--- src/rtl/pol_sweep_pkg.sv ---
// Shared types and constants for the polMEM sweep sequencer.
// The optional abort input is enabled by defining POL_SWEEP_ABORT_EN.
package pol_sweep_pkg;

  // Default widths: polMEM address, sign-magnitude result, running-sum accumulator
  localparam int DEF_AW = 4;
  localparam int DEF_DW = 9;
  localparam int DEF_SW = 13;

  // Sequencer states; each address costs WRITE + READ + at least one EMIT cycle
  typedef enum logic [2:0] {
    IDLE,
    WRITE,
    READ,
    EMIT,
    DONE
  } state_t;

  // polMEM argument codes
  localparam logic [1:0] ARG_P1 = 2'b00;
  localparam logic [1:0] ARG_P2 = 2'b01;
  localparam logic [1:0] ARG_M1 = 2'b10;
  localparam logic [1:0] ARG_M2 = 2'b11;

  // polMEM operation codes
  localparam logic OP_POL = 1'b0;
  localparam logic OP_DER = 1'b1;

endpackage

--- src/rtl/pol_sweep_ctrl_if.sv ---
// Bundle of command, status, polMEM and result-stream signals of the sweep sequencer.
// master = the sequencer itself, slave = the host / polMEM side.
// The optional abort input (POL_SWEEP_ABORT_EN) stays a plain port on the sequencer.
interface pol_sweep_ctrl_if
  import pol_sweep_pkg::*;
#(
  parameter int AW = DEF_AW,
  parameter int DW = DEF_DW,
  parameter int SW = DEF_SW
);

  logic                 start;
  logic                 op_in;
  logic [1:0]           arg_in;
  logic [AW-1:0]        first_addr;
  logic [AW-1:0]        last_addr;
  logic                 busy;
  logic                 done;
  logic                 mem_mode;
  logic [AW-1:0]        mem_addr;
  logic                 mem_op;
  logic [1:0]           mem_arg;
  logic [DW-1:0]        mem_data;
  logic                 res_valid;
  logic                 res_ready;
  logic [DW-1:0]        res_data;
  logic [AW-1:0]        res_addr;
  logic signed [SW-1:0] acc_sum;

  modport master (
    input  start, op_in, arg_in, first_addr, last_addr, mem_data, res_ready,
    output busy, done, mem_mode, mem_addr, mem_op, mem_arg,
           res_valid, res_data, res_addr, acc_sum
  );

  modport slave (
    output start, op_in, arg_in, first_addr, last_addr, mem_data, res_ready,
    input  busy, done, mem_mode, mem_addr, mem_op, mem_arg,
           res_valid, res_data, res_addr, acc_sum
  );

endinterface

--- src/rtl/pol_sweep_ctrl_sm_to_tc.sv ---
// Sign-magnitude (DW bits, sign in the MSB) to two's-complement (SW bits) converter.
// Negative zero maps to 0 because negating a zero magnitude yields zero.
module sm_to_tc #(
  parameter int DW = 9,
  parameter int SW = 13
) (
  input  logic [DW-1:0]        sm,
  output logic signed [SW-1:0] tc
);

  logic [SW-1:0] mag;

  // Zero-extend the magnitude, then negate it when the sign bit is set
  assign mag = {{(SW-DW+1){1'b0}}, sm[DW-2:0]};
  assign tc  = sm[DW-1] ? $signed(-mag) : $signed(mag);

endmodule

--- src/rtl/pol_sweep_ctrl.sv ---
// polMEM sweep sequencer: for each address of a (possibly wrapping) range it issues a
// write cycle, a read cycle, then offers the stored result on a valid/ready stream while
// accumulating a signed running sum. Define POL_SWEEP_ABORT_EN to add the abort input.
module pol_sweep_ctrl
  import pol_sweep_pkg::*;
#(
  parameter int AW = DEF_AW,
  parameter int DW = DEF_DW,
  parameter int SW = DEF_SW
) (
  input logic CLK,
  input logic RST,
`ifdef POL_SWEEP_ABORT_EN
  input logic abort,
`endif
  pol_sweep_ctrl_if.master bus
);

  localparam logic [AW:0]   CNT_ONE  = (AW+1)'(1);
  localparam logic [AW-1:0] ADDR_ONE = AW'(1);

  state_t               state;
  logic [AW-1:0]        cur;
  logic [AW:0]          cnt;
  logic                 busy_q;
  logic                 done_q;
  logic                 mode_q;
  logic                 op_q;
  logic [1:0]           arg_q;
  logic                 res_valid_q;
  logic [DW-1:0]        res_data_q;
  logic [AW-1:0]        res_addr_q;
  logic signed [SW-1:0] acc_q;
  logic signed [SW-1:0] tc_val;
  logic                 abort_req;

  // Abort request, tied off when the feature is not built in
`ifdef POL_SWEEP_ABORT_EN
  assign abort_req = abort;
`else
  assign abort_req = 1'b0;
`endif

  // Signed value of the word currently read back from polMEM
  sm_to_tc #(.DW(DW), .SW(SW)) u_sm_to_tc (
    .sm (bus.mem_data),
    .tc (tc_val)
  );

  // Sweep sequencer: state, address/count bookkeeping and all registered outputs
  always_ff @(posedge CLK) begin
    if (RST) begin
      state       <= IDLE;
      cur         <= '0;
      cnt         <= '0;
      busy_q      <= 1'b0;
      done_q      <= 1'b0;
      mode_q      <= 1'b0;
      op_q        <= 1'b0;
      arg_q       <= 2'b00;
      res_valid_q <= 1'b0;
      res_data_q  <= '0;
      res_addr_q  <= '0;
      acc_q       <= '0;
    end else begin
      done_q <= 1'b0;
      case (state)
        IDLE: begin
          if (bus.start) begin
            state  <= WRITE;
            busy_q <= 1'b1;
            acc_q  <= '0;
            cur    <= bus.first_addr;
            cnt    <= {1'b0, bus.last_addr - bus.first_addr} + CNT_ONE;
            op_q   <= bus.op_in;
            arg_q  <= bus.arg_in;
            mode_q <= 1'b1;
          end
        end
        WRITE: begin
          mode_q <= 1'b0;
          if (abort_req) begin
            state  <= DONE;
            busy_q <= 1'b0;
            done_q <= 1'b1;
          end else begin
            state <= READ;
          end
        end
        READ: begin
          if (abort_req) begin
            state  <= DONE;
            busy_q <= 1'b0;
            done_q <= 1'b1;
          end else begin
            res_data_q  <= bus.mem_data;
            res_addr_q  <= cur;
            res_valid_q <= 1'b1;
            acc_q       <= acc_q + tc_val;
            state       <= EMIT;
          end
        end
        EMIT: begin
          if (abort_req) begin
            res_valid_q <= 1'b0;
            state       <= DONE;
            busy_q      <= 1'b0;
            done_q      <= 1'b1;
          end else if (bus.res_ready) begin
            res_valid_q <= 1'b0;
            cnt         <= cnt - CNT_ONE;
            if (cnt == CNT_ONE) begin
              state  <= DONE;
              busy_q <= 1'b0;
              done_q <= 1'b1;
            end else begin
              cur    <= cur + ADDR_ONE;
              mode_q <= 1'b1;
              state  <= WRITE;
            end
          end
        end
        DONE: begin
          state <= IDLE;
        end
        default: begin
          state <= IDLE;
        end
      endcase
    end
  end

  // An abort in WRITE must suppress the write edge, so the mode is gated combinationally
  assign bus.mem_mode  = mode_q & ~abort_req;
  assign bus.mem_addr  = cur;
  assign bus.mem_op    = op_q;
  assign bus.mem_arg   = arg_q;
  assign bus.busy      = busy_q;
  assign bus.done      = done_q;
  assign bus.res_valid = res_valid_q;
  assign bus.res_data  = res_data_q;
  assign bus.res_addr  = res_addr_q;
  assign bus.acc_sum   = acc_q;

endmodule

--- src/flat_wrapper.sv ---
// flat-port wrapper written by rule: the top's interface ports become plain ports
module pol_sweep_ctrl_flat import pol_sweep_pkg::*;
#(
  parameter int AW = DEF_AW,
  parameter int DW = DEF_DW,
  parameter int SW = DEF_SW
)
  (CLK, RST, bus_start, bus_op_in, bus_arg_in, bus_first_addr, bus_last_addr, bus_mem_data, bus_res_ready, bus_busy, bus_done, bus_mem_mode, bus_mem_addr, bus_mem_op, bus_mem_arg, bus_res_valid, bus_res_data, bus_res_addr, bus_acc_sum);
  pol_sweep_ctrl_if #(.AW(AW), .DW(DW), .SW(SW)) bus_i ();
  input logic CLK;
  input logic RST;
  input wire logic [$bits(bus_i.start)-1:0] bus_start;
  input wire logic [$bits(bus_i.op_in)-1:0] bus_op_in;
  input wire logic [$bits(bus_i.arg_in)-1:0] bus_arg_in;
  input wire logic [$bits(bus_i.first_addr)-1:0] bus_first_addr;
  input wire logic [$bits(bus_i.last_addr)-1:0] bus_last_addr;
  input wire logic [$bits(bus_i.mem_data)-1:0] bus_mem_data;
  input wire logic [$bits(bus_i.res_ready)-1:0] bus_res_ready;
  output wire logic [$bits(bus_i.busy)-1:0] bus_busy;
  output wire logic [$bits(bus_i.done)-1:0] bus_done;
  output wire logic [$bits(bus_i.mem_mode)-1:0] bus_mem_mode;
  output wire logic [$bits(bus_i.mem_addr)-1:0] bus_mem_addr;
  output wire logic [$bits(bus_i.mem_op)-1:0] bus_mem_op;
  output wire logic [$bits(bus_i.mem_arg)-1:0] bus_mem_arg;
  output wire logic [$bits(bus_i.res_valid)-1:0] bus_res_valid;
  output wire logic [$bits(bus_i.res_data)-1:0] bus_res_data;
  output wire logic [$bits(bus_i.res_addr)-1:0] bus_res_addr;
  output wire logic [$bits(bus_i.acc_sum)-1:0] bus_acc_sum;
  assign bus_i.start = bus_start;
  assign bus_i.op_in = bus_op_in;
  assign bus_i.arg_in = bus_arg_in;
  assign bus_i.first_addr = bus_first_addr;
  assign bus_i.last_addr = bus_last_addr;
  assign bus_i.mem_data = bus_mem_data;
  assign bus_i.res_ready = bus_res_ready;
  assign bus_busy = bus_i.busy;
  assign bus_done = bus_i.done;
  assign bus_mem_mode = bus_i.mem_mode;
  assign bus_mem_addr = bus_i.mem_addr;
  assign bus_mem_op = bus_i.mem_op;
  assign bus_mem_arg = bus_i.mem_arg;
  assign bus_res_valid = bus_i.res_valid;
  assign bus_res_data = bus_i.res_data;
  assign bus_res_addr = bus_i.res_addr;
  assign bus_acc_sum = bus_i.acc_sum;
  pol_sweep_ctrl #(.AW(AW), .DW(DW), .SW(SW)) u_core (.CLK(CLK), .RST(RST), .bus(bus_i));
endmodule
--- config.mk ---
export PLATFORM = asap7
export DESIGN_NAME = pol_sweep_ctrl_flat
export DESIGN_NICKNAME = d
export VERILOG_FILES = /design/src/rtl/pol_sweep_pkg.sv /design/src/rtl/pol_sweep_ctrl_if.sv /design/src/rtl/pol_sweep_ctrl_sm_to_tc.sv /design/src/rtl/pol_sweep_ctrl.sv /design/src/flat_wrapper.sv
export SDC_FILE = /design/constraint.sdc
export NUM_CORES = 1
export LEC_CHECK = 0
export ABC_AREA = 1
export BUFFER_PORTS_ARGS = -buffer_cell BUFx4_ASAP7_75t_R
export CELL_PAD_IN_SITES_DETAIL_PLACEMENT = 1
export CELL_PAD_IN_SITES_GLOBAL_PLACEMENT = 1
export CORE_MARGIN = 1.5
export CORE_UTILIZATION = 40
export CORNER = BC
export CTS_CLUSTER_DIAMETER = 25
export DETAILED_ROUTE_END_ITERATION = 10
export PLACE_DENSITY_LB_ADDON = 0.1
export RECOVER_POWER = 50
export SYNTH_ARGS = -nofsm -noshare
export SYNTH_HDL_FRONTEND = slang
export SYNTH_SLANG_ARGS = --single-unit
export TNS_END_PERCENT = 30
--- constraint.sdc ---
# times in ps, capacitances in fF
create_clock -name CLK -period 340 [get_ports CLK]
set_clock_uncertainty 5 [all_clocks]
set_input_delay 68 -clock CLK [delete_from_list [all_inputs] [get_ports CLK]]
set_output_delay 68 -clock CLK [all_outputs]
set_load 5 [all_outputs]
==> results by group, run 1 <==
Layout
  • Area Growth Syn to Fin: 19.79%
  • Fillcell total: 809
  • N_diodes: 0
  • Share of cells above drive strength 1: 39.43%
  • Post-Layout Inst Area: 53.74 um^2
  • NumNets Final: 482
  • Layout Cells excl Fill: 530
  • Final core utilization: 49.74%

Route
  • WL M4: 47 um
  • DRT Pass-1 Iters: 2
  • Drt drc: 0
  • Routed length per instance: 1.821 um
  • ANT nets after route: 0
  • Detailed-route via count: 3277
  • Highest metal used: M5
  • Drt via density: 6.183
  • DRT M2 WL: 385 um
  • Initial DRC count: 43
  • M3 Wirelength: 499 um
  • DRT Wirelength: 965 um

STA
  • Worst Tran Pin Value: 135.8 ps
  • Fin crit period: 299.7 ps
  • Final setup margin: 40.35 ps
  • Part of the cycle the worst path needs: 88.13%
  • Slew headroom: 57.55%
  • Final hold viol count: 0
  • Setup Viol. Count Final: 0
  • Max Freq: 3.337 GHz
  • RSZ-0062 raised after global routing: no
  • Final Max Tran Viols: 0

Run status
  • Status: finished, final reports clean

Yosys
  • Post-synthesis simple-gate area fraction: 20.54%
  • Adder-Cell Fraction of Synth Area: 2.275%
  • XOR/XNOR share of the synthesized area: 5.752%
  • Top cell type's share of synthesized area: 29.25%
  • Mapped Cells: 388
  • Main combinational cell family by area after synthesis: compound AO/OA/AOI/OAI gates
  • Cell Area, Synth: 44.86 um^2
  • Post-synth top cells: INVx1 (81), OA21x2 (46), DFFHQNx1 (45)
  • Most common flop cell mapped by yosys: DFFHQNx1
  • Fraction of registers with async set/reset: 0%
  • Area contributors post-synth: DFFHQNx1 (29%), OA21x2 (10%), INVx1 (7.9%)
  • Count leader, synth: INVx1
  • Mean area per synthesized cell: 0.1156 um^2
  • Cell taking the most area after synthesis: DFFHQNx1
  • Synth Register Bits: 45
  • Yosys cell types: 33
  • Synthesized Nets: 417
  • Seq/Total Area, Yosys: 29.25%
  • Ys Warns: 1
  • Compound-gate portion of the synthesized area: 31.33%

Clock tree
  • H-tree lvl count: 2
  • TritonCTS clock tree: done
  • Clock sink total: 45
  • Post-CTS Setup Inserts: 0
  • CTS clk-pin slew, worst paths: 38 ps
  • Skew-Pair Late Insertion Delay: 43 ps
  • Deepest clock path buffer count: 2
  • Inserted Clock Buffers: 5
  • CTS Root Buffer Type: BUFx2
  • Hold-fix buffers, CTS: 0
  • Resize count post-CTS: 0

Worst setup path
  • Startpoint Class: input port
  • Crit Path Max Fanout: 4
  • Worst setup EP type: register
  • Required time of the critical path: 367 ps
  • Setup CP Type: input port to register
  • CP arrival: 327 ps

Global routing
  • Vias in the first global route: 3386
  • First-pass GRT wire length: 1.584 mm
  • Gr ovfl total: 0
  • GR Util All Layers: 6.612%
  • Pin count of the biggest net entering global routing: 35

Floorplan
  • Io pins: 61
  • Die height: 13.59 um
  • Width of the die: 13.59 um
  • Rows: 38
  • Core ar.: 108.0 um^2
  • Die area: 184.7 um^2
  • Starting Density: 41.53%

Flow run
  • Max Cap Viol: 0

Power and ir drop
  • Leak pwr: 35.00 nW
  • Worst IR Drop VDD: 0.003136 V
  • Power, Total: 0.0006661 W
  • Power density cells: 12390 nW/um^2

Placed design
  • Area after DPL: 52.91 um^2
  • DP Wirelength: 786 um
  • IO buf count: 60
  • Setup WS pre-CTS: -6.031 ps
  • Dpl cells: 522
  • GP Congestion: 0.5094

Hold path
  • Worst hold path type: input port to register
[critical path: stages]
cell and delay (ps):
BUFx4 18, OAI21x1 11, AO21x1 13, OA21x2 18, FAx1 14, INVx1 12
FAx1 19, INVx1 19, FAx1 22, NAND3x1 23, AOI21x1 12, NAND2x1 13
AOI21x1 15, AND2x2 20, OAI21x1 9, NAND2x1 8, AOI21x1 9
[sequential cells by signal, indices dropped and copies added (netlist names), 2 cells and up]
register / flops
u_core.state: 3
u_core.bus.mem_addr: 4
u_core.cnt: 5
u_core.bus.res_data: 9
u_core.bus.res_addr: 4
u_core.bus.mem_arg: 2
u_core.bus.acc_sum: 13
[layer usage]
metal  track usage, %  vias up
M2              13.80     1779
M6                  0        0
M5              1.743        0
M3              14.31      104
M4              2.045       42
M1                  -     1352
M7                  0        -
[worst paths after layout]
path                                               end                   from  cells after the start  slack, ps
worst max-delay path            u_core.bus.acc_sum[12]        bus_mem_data[1]                     17         40
worst min-delay path             u_core.bus.mem_arg[1]          bus_arg_in[1]                      2         35
worst max register to register  u_core.bus.acc_sum[12]  u_core.bus.acc_sum[0]                     15         56
worst min register to register           u_core.cnt[0]          u_core.cnt[0]                      1         41
[cells in the final DEF, fill, tap and decap left out]
| master | count |
|---|---|
| INVx1 | 83 |
| BUFx4 | 60 |
| OA21x2 | 46 |
| DFFHQNx1 | 45 |
| AOI21x1 | 29 |
| AO21x1 | 27 |
| NAND2x1 | 27 |
| AND2x2 | 21 |
| OAI21x1 | 17 |
| NOR2x1 | 17 |
| AND3x1 | 12 |
| XOR2x2 | 11 |
| NOR2x2 | 7 |
| BUFx2 | 7 |
| BUFx3 | 7 |
| FAx1 | 5 |
| XNOR2x2 | 4 |
| NAND2x2 | 3 |
| AO32x1 | 3 |
| OA211x2 | 3 |
| INVx3 | 2 |
| AND2x4 | 2 |
| AOI211x1 | 2 |
| NAND3x1 | 2 |
| OR2x2 | 2 |
| AND5x1 | 2 |
| XOR2x1 | 1 |
| OAI22x1 | 1 |
| AO22x1 | 1 |
| AOI221x1 | 1 |
| AO21x2 | 1 |
| INVx2 | 1 |
| INVx5 | 1 |
| CKINVDCx6p67 | 1 |
[logic make-up after synthesis]
family                     after synthesis
buffers and inverters                   96
DFF                                     45
xor gates and xnor gates                16
adders and majority gates                5
AOI/OAI and AO/OA                      131
and+or+nand+nor                         95
[final cells by class]
type                    count  area (um^2)  share of cell area (%)
clock inverters             3       0.5249                  0.9767
repair buffers             69        6.882                   12.81
well taps                  76        2.216                   4.124
clock buffers               5       0.3645                  0.6782
flip-flops and latches     45        13.12                   24.42
inverters                  85        3.762                   6.999
multi-input cells         247        26.87                   50.00
[power breakdown]
group	internal, W	switching [W]	total (W)
combinational	0.000141	0.000165	0.000306
clock	0.0000291	0.0000806	0.000110
sequential	0.000236	0.0000148	0.000250
[metrics by stage]
| step | hold WS (ps) | TNS, ps |
|---|---|---|
| finish | 34.97 | 0 |
| global route | 32.80 | 0 |
| CTS | 34.75 | 0 |
| detailed placement | 39.33 | -6.031 |
| global placement | 39.00 | -1.343 |
| floorplan | 35.91 | 0 |
No activity file was read; power rests on OpenSTA's default activity.
==> run 2: changes to the inputs <==
--- a/config.mk
+++ b/config.mk
@@ -14,7 +14,7 @@
 export CORNER = BC
 export CTS_CLUSTER_DIAMETER = 25
 export DETAILED_ROUTE_END_ITERATION = 10
-export PLACE_DENSITY_LB_ADDON = 0.1
+export PLACE_DENSITY = 0.76
 export RECOVER_POWER = 50
 export SYNTH_ARGS = -nofsm -noshare
 export SYNTH_HDL_FRONTEND = slang
==> run 2 against run 1 <==
  * Critical path depth unchanged
  * First-iteration DRC count down 44%
  * Fmax shrank 2.5%
  * Design area unchanged
  * Cell count did not move
  * Worst hold slack improved by 0.11 ps
  * Core utilization unchanged
  * Sequential share of layout area unchanged
  * Clock power about the same
  * Total power about the same
  * Via count down 0.43%
  * Count of clock-buffer cells in the layout unchanged
  * Highest routed layer unchanged
==> results by group, run 2 (synthesis gave the netlist of run 1 again) <==
Power and ir drop
  • Clock power share: 16.6% (was 16.5%)
  • Reg power frac: 37.6% (about the same)
  • Gate power share: 45.9% (about the same)
  • Worst IR Drop VDD: 0.002946 V (was 0.003136 V)
  • Net Sw Power: 0.0002605 W (was 0.0002608 W)
  • Sw Share: 39.09% (was 39.16%)
  • Power density cells: 12400 nW/um^2 (was 12390 nW/um^2)
  • Pint: 0.0004058 W (was 0.0004052 W)
  • Leak pwr: 35.04 nW (was 35.00 nW)

Route
  • WL M4: 67 um (was 47 um)
  • Detailed-route via count: 3263 (was 3277)
  • Drt via density: 6.157 (was 6.183)
  • Initial DRC count: 24 (was 43)
  • Routed length per instance: 1.774 um (was 1.821 um)
  • ANT nets after route: 0 (unchanged)
  • Drt drc: 0 (unchanged)
  • DRT Pass-1 Iters: 2 (unchanged)
  • DRT Wirelength: 940 um (was 965 um)
  • DRT M2 WL: 349 um (was 385 um)
  • M3 Wirelength: 498 um (was 499 um)

Hold path
  • Worst Hold End: u_core.bus.mem_op (was u_core.bus.mem_arg[1])
  • Worst Hold Launch: bus_op_in (was bus_arg_in[1])
  • Worst hold path type: input port to register (unchanged)
  • Hold path cells: 2 (unchanged)

Global routing
  • GR Util All Layers: 6.630% (was 6.612%)
  • First-pass GRT wire length: 1.577 mm (was 1.584 mm)
  • Gr ovfl total: 0 (unchanged)
  • Vias in the first global route: 3402 (was 3386)
  • Pin count of the biggest net entering global routing: 20 (was 35)

Layout
  • Commonest non-fill, non-tap cells in the layout: INVx1 (82), BUFx4 (59), OA21x2 (46) (was INVx1 (83), BUFx4 (60), OA21x2 (46))
  • NumNets Final: 482 (unchanged)
  • Max reg flops: 13 (unchanged)
  • Most common cell after layout, fill and taps aside: INVx1 (unchanged)
  • Layout Cells excl Fill: 530 (unchanged)
  • N_diodes: 0 (unchanged)
  • Share of cells above drive strength 1: 39.65% (was 39.43%)
  • Area Growth Syn to Fin: 19.79% (unchanged)

STA
  • Slew headroom: 59.01% (was 57.55%)
  • Fin crit period: 307.5 ps (was 299.7 ps)
  • Setup TNS: 0 ps (unchanged)
  • Worst hold margin: 35.08 ps (was 34.97 ps)
  • Part of the cycle the worst path needs: 90.43% (was 88.13%)
  • Max Freq: 3.252 GHz (was 3.337 GHz)
  • Final setup margin: 32.54 ps (was 40.35 ps)
  • RSZ-0062 raised after global routing: no (unchanged)
  • Setup Viol. Count Final: 0 (unchanged)
  • Final hold viol count: 0 (unchanged)
  • Worst Tran Pin Value: 131.2 ps (was 135.8 ps)
  • Final Max Tran Viols: 0 (unchanged)

Clock tree
  • CTS clk-pin slew, worst paths: 36 ps (was 38 ps)
  • Skew-Pair Late Insertion Delay: 45 ps (was 43 ps)
  • Clock sink total: 45 (unchanged)
  • Resize count post-CTS: 0 (unchanged)
  • H-tree lvl count: 2 (unchanged)
  • TritonCTS clock tree: done (unchanged)
  • CTS Root Buffer Type: BUFx2 (unchanged)
  • Deepest clock path buffer count: 2 (unchanged)
  • Hold-fix buffers, CTS: 0 (unchanged)
  • Post-CTS Setup Inserts: 0 (unchanged)
  • Inserted Clock Buffers: 5 (unchanged)

Worst setup path
  • Crit Path Max Fanout: 5 (was 4)
  • Worst setup EP type: register (unchanged)
  • R2r startpoint: u_core.bus.acc_sum[0] (unchanged)
  • Startpoint Class: input port (unchanged)
  • Reg2Reg Depth: 15 (unchanged)
  • CP arrival: 334 ps (was 327 ps)
  • Worst flop-to-flop path endpoint: u_core.bus.acc_sum[12] (unchanged)
  • Setup CP Type: input port to register (unchanged)
  • R2R setup slack: 54 ps (was 56 ps)
  • Required time of the critical path: 366 ps (was 367 ps)

Flow run
  • Max Cap Viol: 0 (unchanged)

Floorplan
  • Die height: 13.59 um (unchanged)
  • Width of the die: 13.59 um (unchanged)
  • Starting Density: 41.53% (unchanged)
  • Core ar.: 108.0 um^2 (unchanged)
  • Io pins: 61 (unchanged)
  • Die area: 184.7 um^2 (unchanged)
  • Rows: 38 (unchanged)

Placed design
  • Setup WS pre-CTS: -11.13 ps (was -6.031 ps)
  • DP Wirelength: 767.9 um (was 786 um)
  • GP Congestion: 0.4959 (was 0.5094)
  • Dpl cells: 522 (unchanged)
  • IO buf count: 60 (unchanged)

Run status
  • Status: finished, final reports clean (unchanged)
## run 2: changes by cell type in the layout (fill, tap and decap cells not counted)
cell / change
INVx1: -1
BUFx3: +1
BUFx4: -1
INVx2: +1
## run 2: power by group through the flow
stage / Clock (W) / Combinational [W] / Sequential, W
2_1_floorplan: 0 / 0.000245 / 0.000257
3_3_place_gp: 0 / 0.000306 / 0.000258
3_5_place_dp: 0 / 0.000308 / 0.000258
4_1_cts: 0.000112 / 0.000309 / 0.000251
5_1_grt: 0.000119 / 0.000321 / 0.000252
6_report: 0.000110 / 0.000306 / 0.000250
## run 2: per-stage QoR
stage / area (um^2) / total power, W / utilization, %
after floorplan: 44.86 / 0.0005014 / -
after global placement: 52.91 / 0.0005639 / 48.97
after detailed placement: 52.91 / 0.0005663 / 48.97
after CTS: 53.80 / 0.0006713 / 49.80
after global routing: 53.74 / 0.0006916 / 49.74
final: 53.74 / 0.0006663 / 49.74
## run 2: cell type report
cell class	count	area, um^2
well taps	76	2.216
inverters	85	3.776
repair buffers	69	6.867
clock buffers	5	0.3645
multi-input cells	247	26.87
fillers	774	54.30
flip-flops and latches	45	13.12
clock inverters	3	0.5249
## run 2: how the worst max path moves through the flow
| stage | cells after the start | from | slack (ps) | to |
|---|---|---|---|---|
| floorplan | 17 | bus_mem_data[0] | 8 | u_core.bus.acc_sum[12] |
| global placement | 17 | bus_mem_data[0] | -6 | u_core.bus.acc_sum[12] |
| detailed placement | 17 | bus_mem_data[0] | -11 | u_core.bus.acc_sum[12] |
| CTS | 17 | bus_mem_data[0] | 35 | u_core.bus.acc_sum[12] |
| global route | 17 | bus_mem_data[0] | 23 | u_core.bus.acc_sum[12] |
| finish | 17 | bus_mem_data[0] | 33 | u_core.bus.acc_sum[12] |
## run 2: worst max-delay path, stage by stage
cell and delay (ps):
BUFx4 20, OAI21x1 14, AO21x1 13, OA21x2 18
FAx1 14, INVx1 12, FAx1 19, INVx1 19
FAx1 22, NAND3x1 23, AOI21x1 12, NAND2x1 13
AOI21x1 15, AND2x2 20, OAI21x1 9, NAND2x1 8
AOI21x1 10
## run 2: metal layers
layer	track usage [%]	vias up	part of all wire [%]
M1	-	1352	-
M2	13.10	1745	37
M3	14.89	125	53
M4	2.285	41	7.1
M5	1.632	0	2.7
M6	0	0	0
M7	0	-	0
==> run 3: changes to the inputs <==
--- a/config.mk
+++ b/config.mk
@@ -14,6 +14,7 @@
 export CORNER = BC
 export CTS_CLUSTER_DIAMETER = 25
 export DETAILED_ROUTE_END_ITERATION = 10
+export GPL_ROUTABILITY_DRIVEN = 1
 export PLACE_DENSITY = 0.76
 export RECOVER_POWER = 50
 export SYNTH_ARGS = -nofsm -noshare
==> constraint.sdc (replaced) <==
# times in ps, capacitances in fF
create_clock -name CLK -period 340 [get_ports CLK]
set_clock_uncertainty 5 [all_clocks]
set_input_delay 34 -clock CLK [delete_from_list [all_inputs] [get_ports CLK]]
set_output_delay 34 -clock CLK [all_outputs]
set_load 5 [all_outputs]
==> run 3 against run 2 <==
  * Flip-flop and latch count unchanged
  * Non-clock buffer count shrank 7
  * Die area unchanged
  * Via count grew 0.28%
  * Combinational power hardly changed
  * Sequential share of layout area increased by 0.27 points
  * Critical path type is now register to register
  * Largest cell class unchanged
  * Highest routed layer unchanged
==> results by group, run 3 (synthesis gave the netlist of run 1 again) <==
Floorplan
  • Die area: 184.7 um^2 (unchanged)
  • Width of the die: 13.59 um (unchanged)
  • Die height: 13.59 um (unchanged)
  • Io pins: 61 (unchanged)
  • Rows: 38 (unchanged)
  • Starting Density: 41.53% (unchanged)
  • Core ar.: 108.0 um^2 (unchanged)

Power and ir drop
  • Worst IR Drop VDD: 0.004837 V (was 0.002946 V)
  • Net Sw Power: 0.0002506 W (was 0.0002605 W)
  • Gate power share: 44.1% (was 45.9%)
  • Reg power frac: 36.4% (was 37.6%)
  • Leak pwr: 34.82 nW (was 35.04 nW)
  • Power, Total: 0.0006871 W (was 0.0006663 W)
  • Sw Share: 36.46% (was 39.09%)
  • Power density cells: 12930 nW/um^2 (was 12400 nW/um^2)
  • Clock power share: 19.5% (was 16.6%)
  • Pint: 0.0004365 W (was 0.0004058 W)

STA
  • Final Max Tran Viols: 0 (unchanged)
  • Final setup margin: 53.96 ps (was 32.54 ps)
  • Final hold viol count: 0 (unchanged)
  • RSZ-0062 raised after global routing: no (unchanged)
  • Setup TNS: 0 ps (unchanged)
  • Worst Tran Pin Value: 173.1 ps (was 131.2 ps)
  • Slew headroom: 45.92% (was 59.01%)
  • Setup Viol. Count Final: 0 (unchanged)
  • Fin crit period: 286.0 ps (was 307.5 ps)
  • Max Freq: 3.496 GHz (was 3.252 GHz)
  • Part of the cycle the worst path needs: 84.13% (was 90.43%)

Route
  • ANT nets after route: 0 (unchanged)
  • DRT Pass-1 Iters: 3 (was 2)
  • Detailed-route via count: 3272 (was 3263)
  • DRT Wirelength: 935 um (was 940 um)
  • Drt via density: 6.268 (was 6.157)
  • Initial DRC count: 31 (was 24)
  • Drt drc: 0 (unchanged)
  • Routed length per instance: 1.791 um (was 1.774 um)

Hold path
  • Worst hold path type: input port to register (unchanged)
  • Hold path cells: 2 (unchanged)

Run status
  • Status: finished, final reports clean (unchanged)

Layout
  • Commonest non-fill, non-tap cells in the layout: INVx1 (83), BUFx4 (59), OA21x2 (46) (was INVx1 (82), BUFx4 (59), OA21x2 (46))
  • Max reg flops: 13 (unchanged)
  • N_diodes: 0 (unchanged)
  • Share of cells above drive strength 1: 38.34% (was 39.65%)
  • Most common cell after layout, fill and taps aside: INVx1 (unchanged)
  • Area Growth Syn to Fin: 18.46% (was 19.79%)
  • NumNets Final: 475 (was 482)

Worst setup path
  • CP arrival: 312 ps (was 334 ps)
  • Startpoint Class: register (was input port)
  • Reg2Reg Depth: 15 (unchanged)
  • Crit-path max cell delay: 40 ps (was 23 ps)
  • Required time of the critical path: 366 ps (about the same)
  • Setup CP Type: register to register (was input port to register)
  • Critical path's slowest cell: DFFHQNx1 (was NAND3x1)
  • CP Cell Sequence: INVx1 > NAND2x1 > FAx1 > INVx1 > FAx1 > INVx1 > FAx1 > NAND3x1 > AOI21x1 > NAND2x1 > AOI21x1 > AND2x2 > OAI21x1 > NAND2x1 > AOI21x1 (was BUFx4 > OAI21x1 > AO21x1 > OA21x2 > FAx1 > INVx1 > FAx1 > INVx1 > FAx1 > NAND3x1 > AOI21x1 > NAND2x1 > AOI21x1 > AND2x2 > OAI21x1 > NAND2x1 > AOI21x1)
  • Crit Path Max Fanout: 4 (was 5)
  • Worst setup EP type: register (unchanged)

Global routing
  • Gr ovfl total: 0 (unchanged)
  • Pin count of the biggest net entering global routing: 35 (was 20)
  • GR Util All Layers: 6.389% (was 6.630%)
  • First-pass GRT wire length: 1.536 mm (was 1.577 mm)
  • Vias in the first global route: 3296 (was 3402)

Placed design
  • GP Congestion: 0.5101 (was 0.4959)
  • DP Wirelength: 755 um (was 767.9 um)
  • Setup WS pre-CTS: 18.70 ps (was -11.13 ps)
  • IO buf count: 60 (unchanged)

Clock tree
  • Deepest clock path buffer count: 2 (unchanged)
  • Skew-Pair Late Insertion Delay: 42 ps (was 45 ps)
  • Inserted Clock Buffers: 5 (unchanged)
  • Clock sink total: 45 (unchanged)
  • TritonCTS clock tree: done (unchanged)
  • Resize count post-CTS: 0 (unchanged)
  • H-tree lvl count: 2 (unchanged)
  • CTS clk-pin slew, worst paths: 32 ps (was 36 ps)
  • CTS Root Buffer Type: BUFx2 (unchanged)
  • Post-CTS Setup Inserts: 0 (unchanged)
  • Hold-fix buffers, CTS: 0 (unchanged)

Flow run
  • Max Cap Viol: 0 (unchanged)
[run 3: cell count changes in the layout (fill, tap and decap cells not counted)]
cell	before	now
INVx3	2	1
BUFx24	0	1
INVx1	82	83
INVx2	2	1
CKINVDCx6p67	1	0
BUFx3	8	2
BUFx2	7	6
[run 3: cell type report]
type | instances | area (um^2)
clock buffers | 6 | 0.8019
clock inverters | 1 | 0.1021
fillers | 802 | 54.89
inverters | 85 | 3.762
multi-input cells | 247 | 26.87
flip-flops and latches | 45 | 13.12
well taps | 76 | 2.216
repair buffers | 62 | 6.269
[run 3: worst paths after layout]
kind / start / endpoint / slack [ps]
max: u_core.bus.acc_sum[0] / u_core.bus.acc_sum[12] / 54
min: bus_arg_in[0] / u_core.bus.mem_arg[0] / 4
max reg2reg: u_core.bus.acc_sum[0] / u_core.bus.acc_sum[12] / 54
min reg2reg: u_core.mode_q / u_core.mode_q / 40
[run 3: metrics by stage]
step / instances / utilization (%) / hold WS [ps] / area [um^2]
floorplan: 388 / - / 33.80 / 44.86
global placement: 515 / 48.41 / 38.77 / 52.30
detailed placement: 515 / 48.41 / 38.91 / 52.30
CTS: 522 / 49.24 / 2.855 / 53.20
global route: 522 / 49.19 / 0.7458 / 53.14
finish: 522 / 49.19 / 3.974 / 53.14
[run 3: worst max-delay path, delay by kind of cell, from the launching register on]
family / cells / cell delay (ps)
buf+inv: 3 / 43
flops: 1 / 40
fa+ha+maj: 3 / 57
compound gates: 4 / 47
simple gates: 5 / 81
[run 3: power groups by stage]
stage / clock, W / sequential (W) / combinational [W]
after floorplan: 0 / 0.000257 / 0.000245
after global placement: 0 / 0.000258 / 0.000303
after detailed placement: 0 / 0.000258 / 0.000306
after CTS: 0.000136 / 0.000250 / 0.000306
after global routing: 0.000141 / 0.000252 / 0.000317
final: 0.000134 / 0.000250 / 0.000303
[run 3: per-layer routing]
metal  share of wire [%]  wire (um)  vias to the layer above  track usage (%)
M6                     0          0                        0                0
M7                     0          0                        -                0
M1                     -          -                     1337                -
M3                    53        498                      114            14.55
M2                    38        359                     1779            12.72
M5                   2.4         22                        0            1.341
M4                   5.9         55                       42            2.067
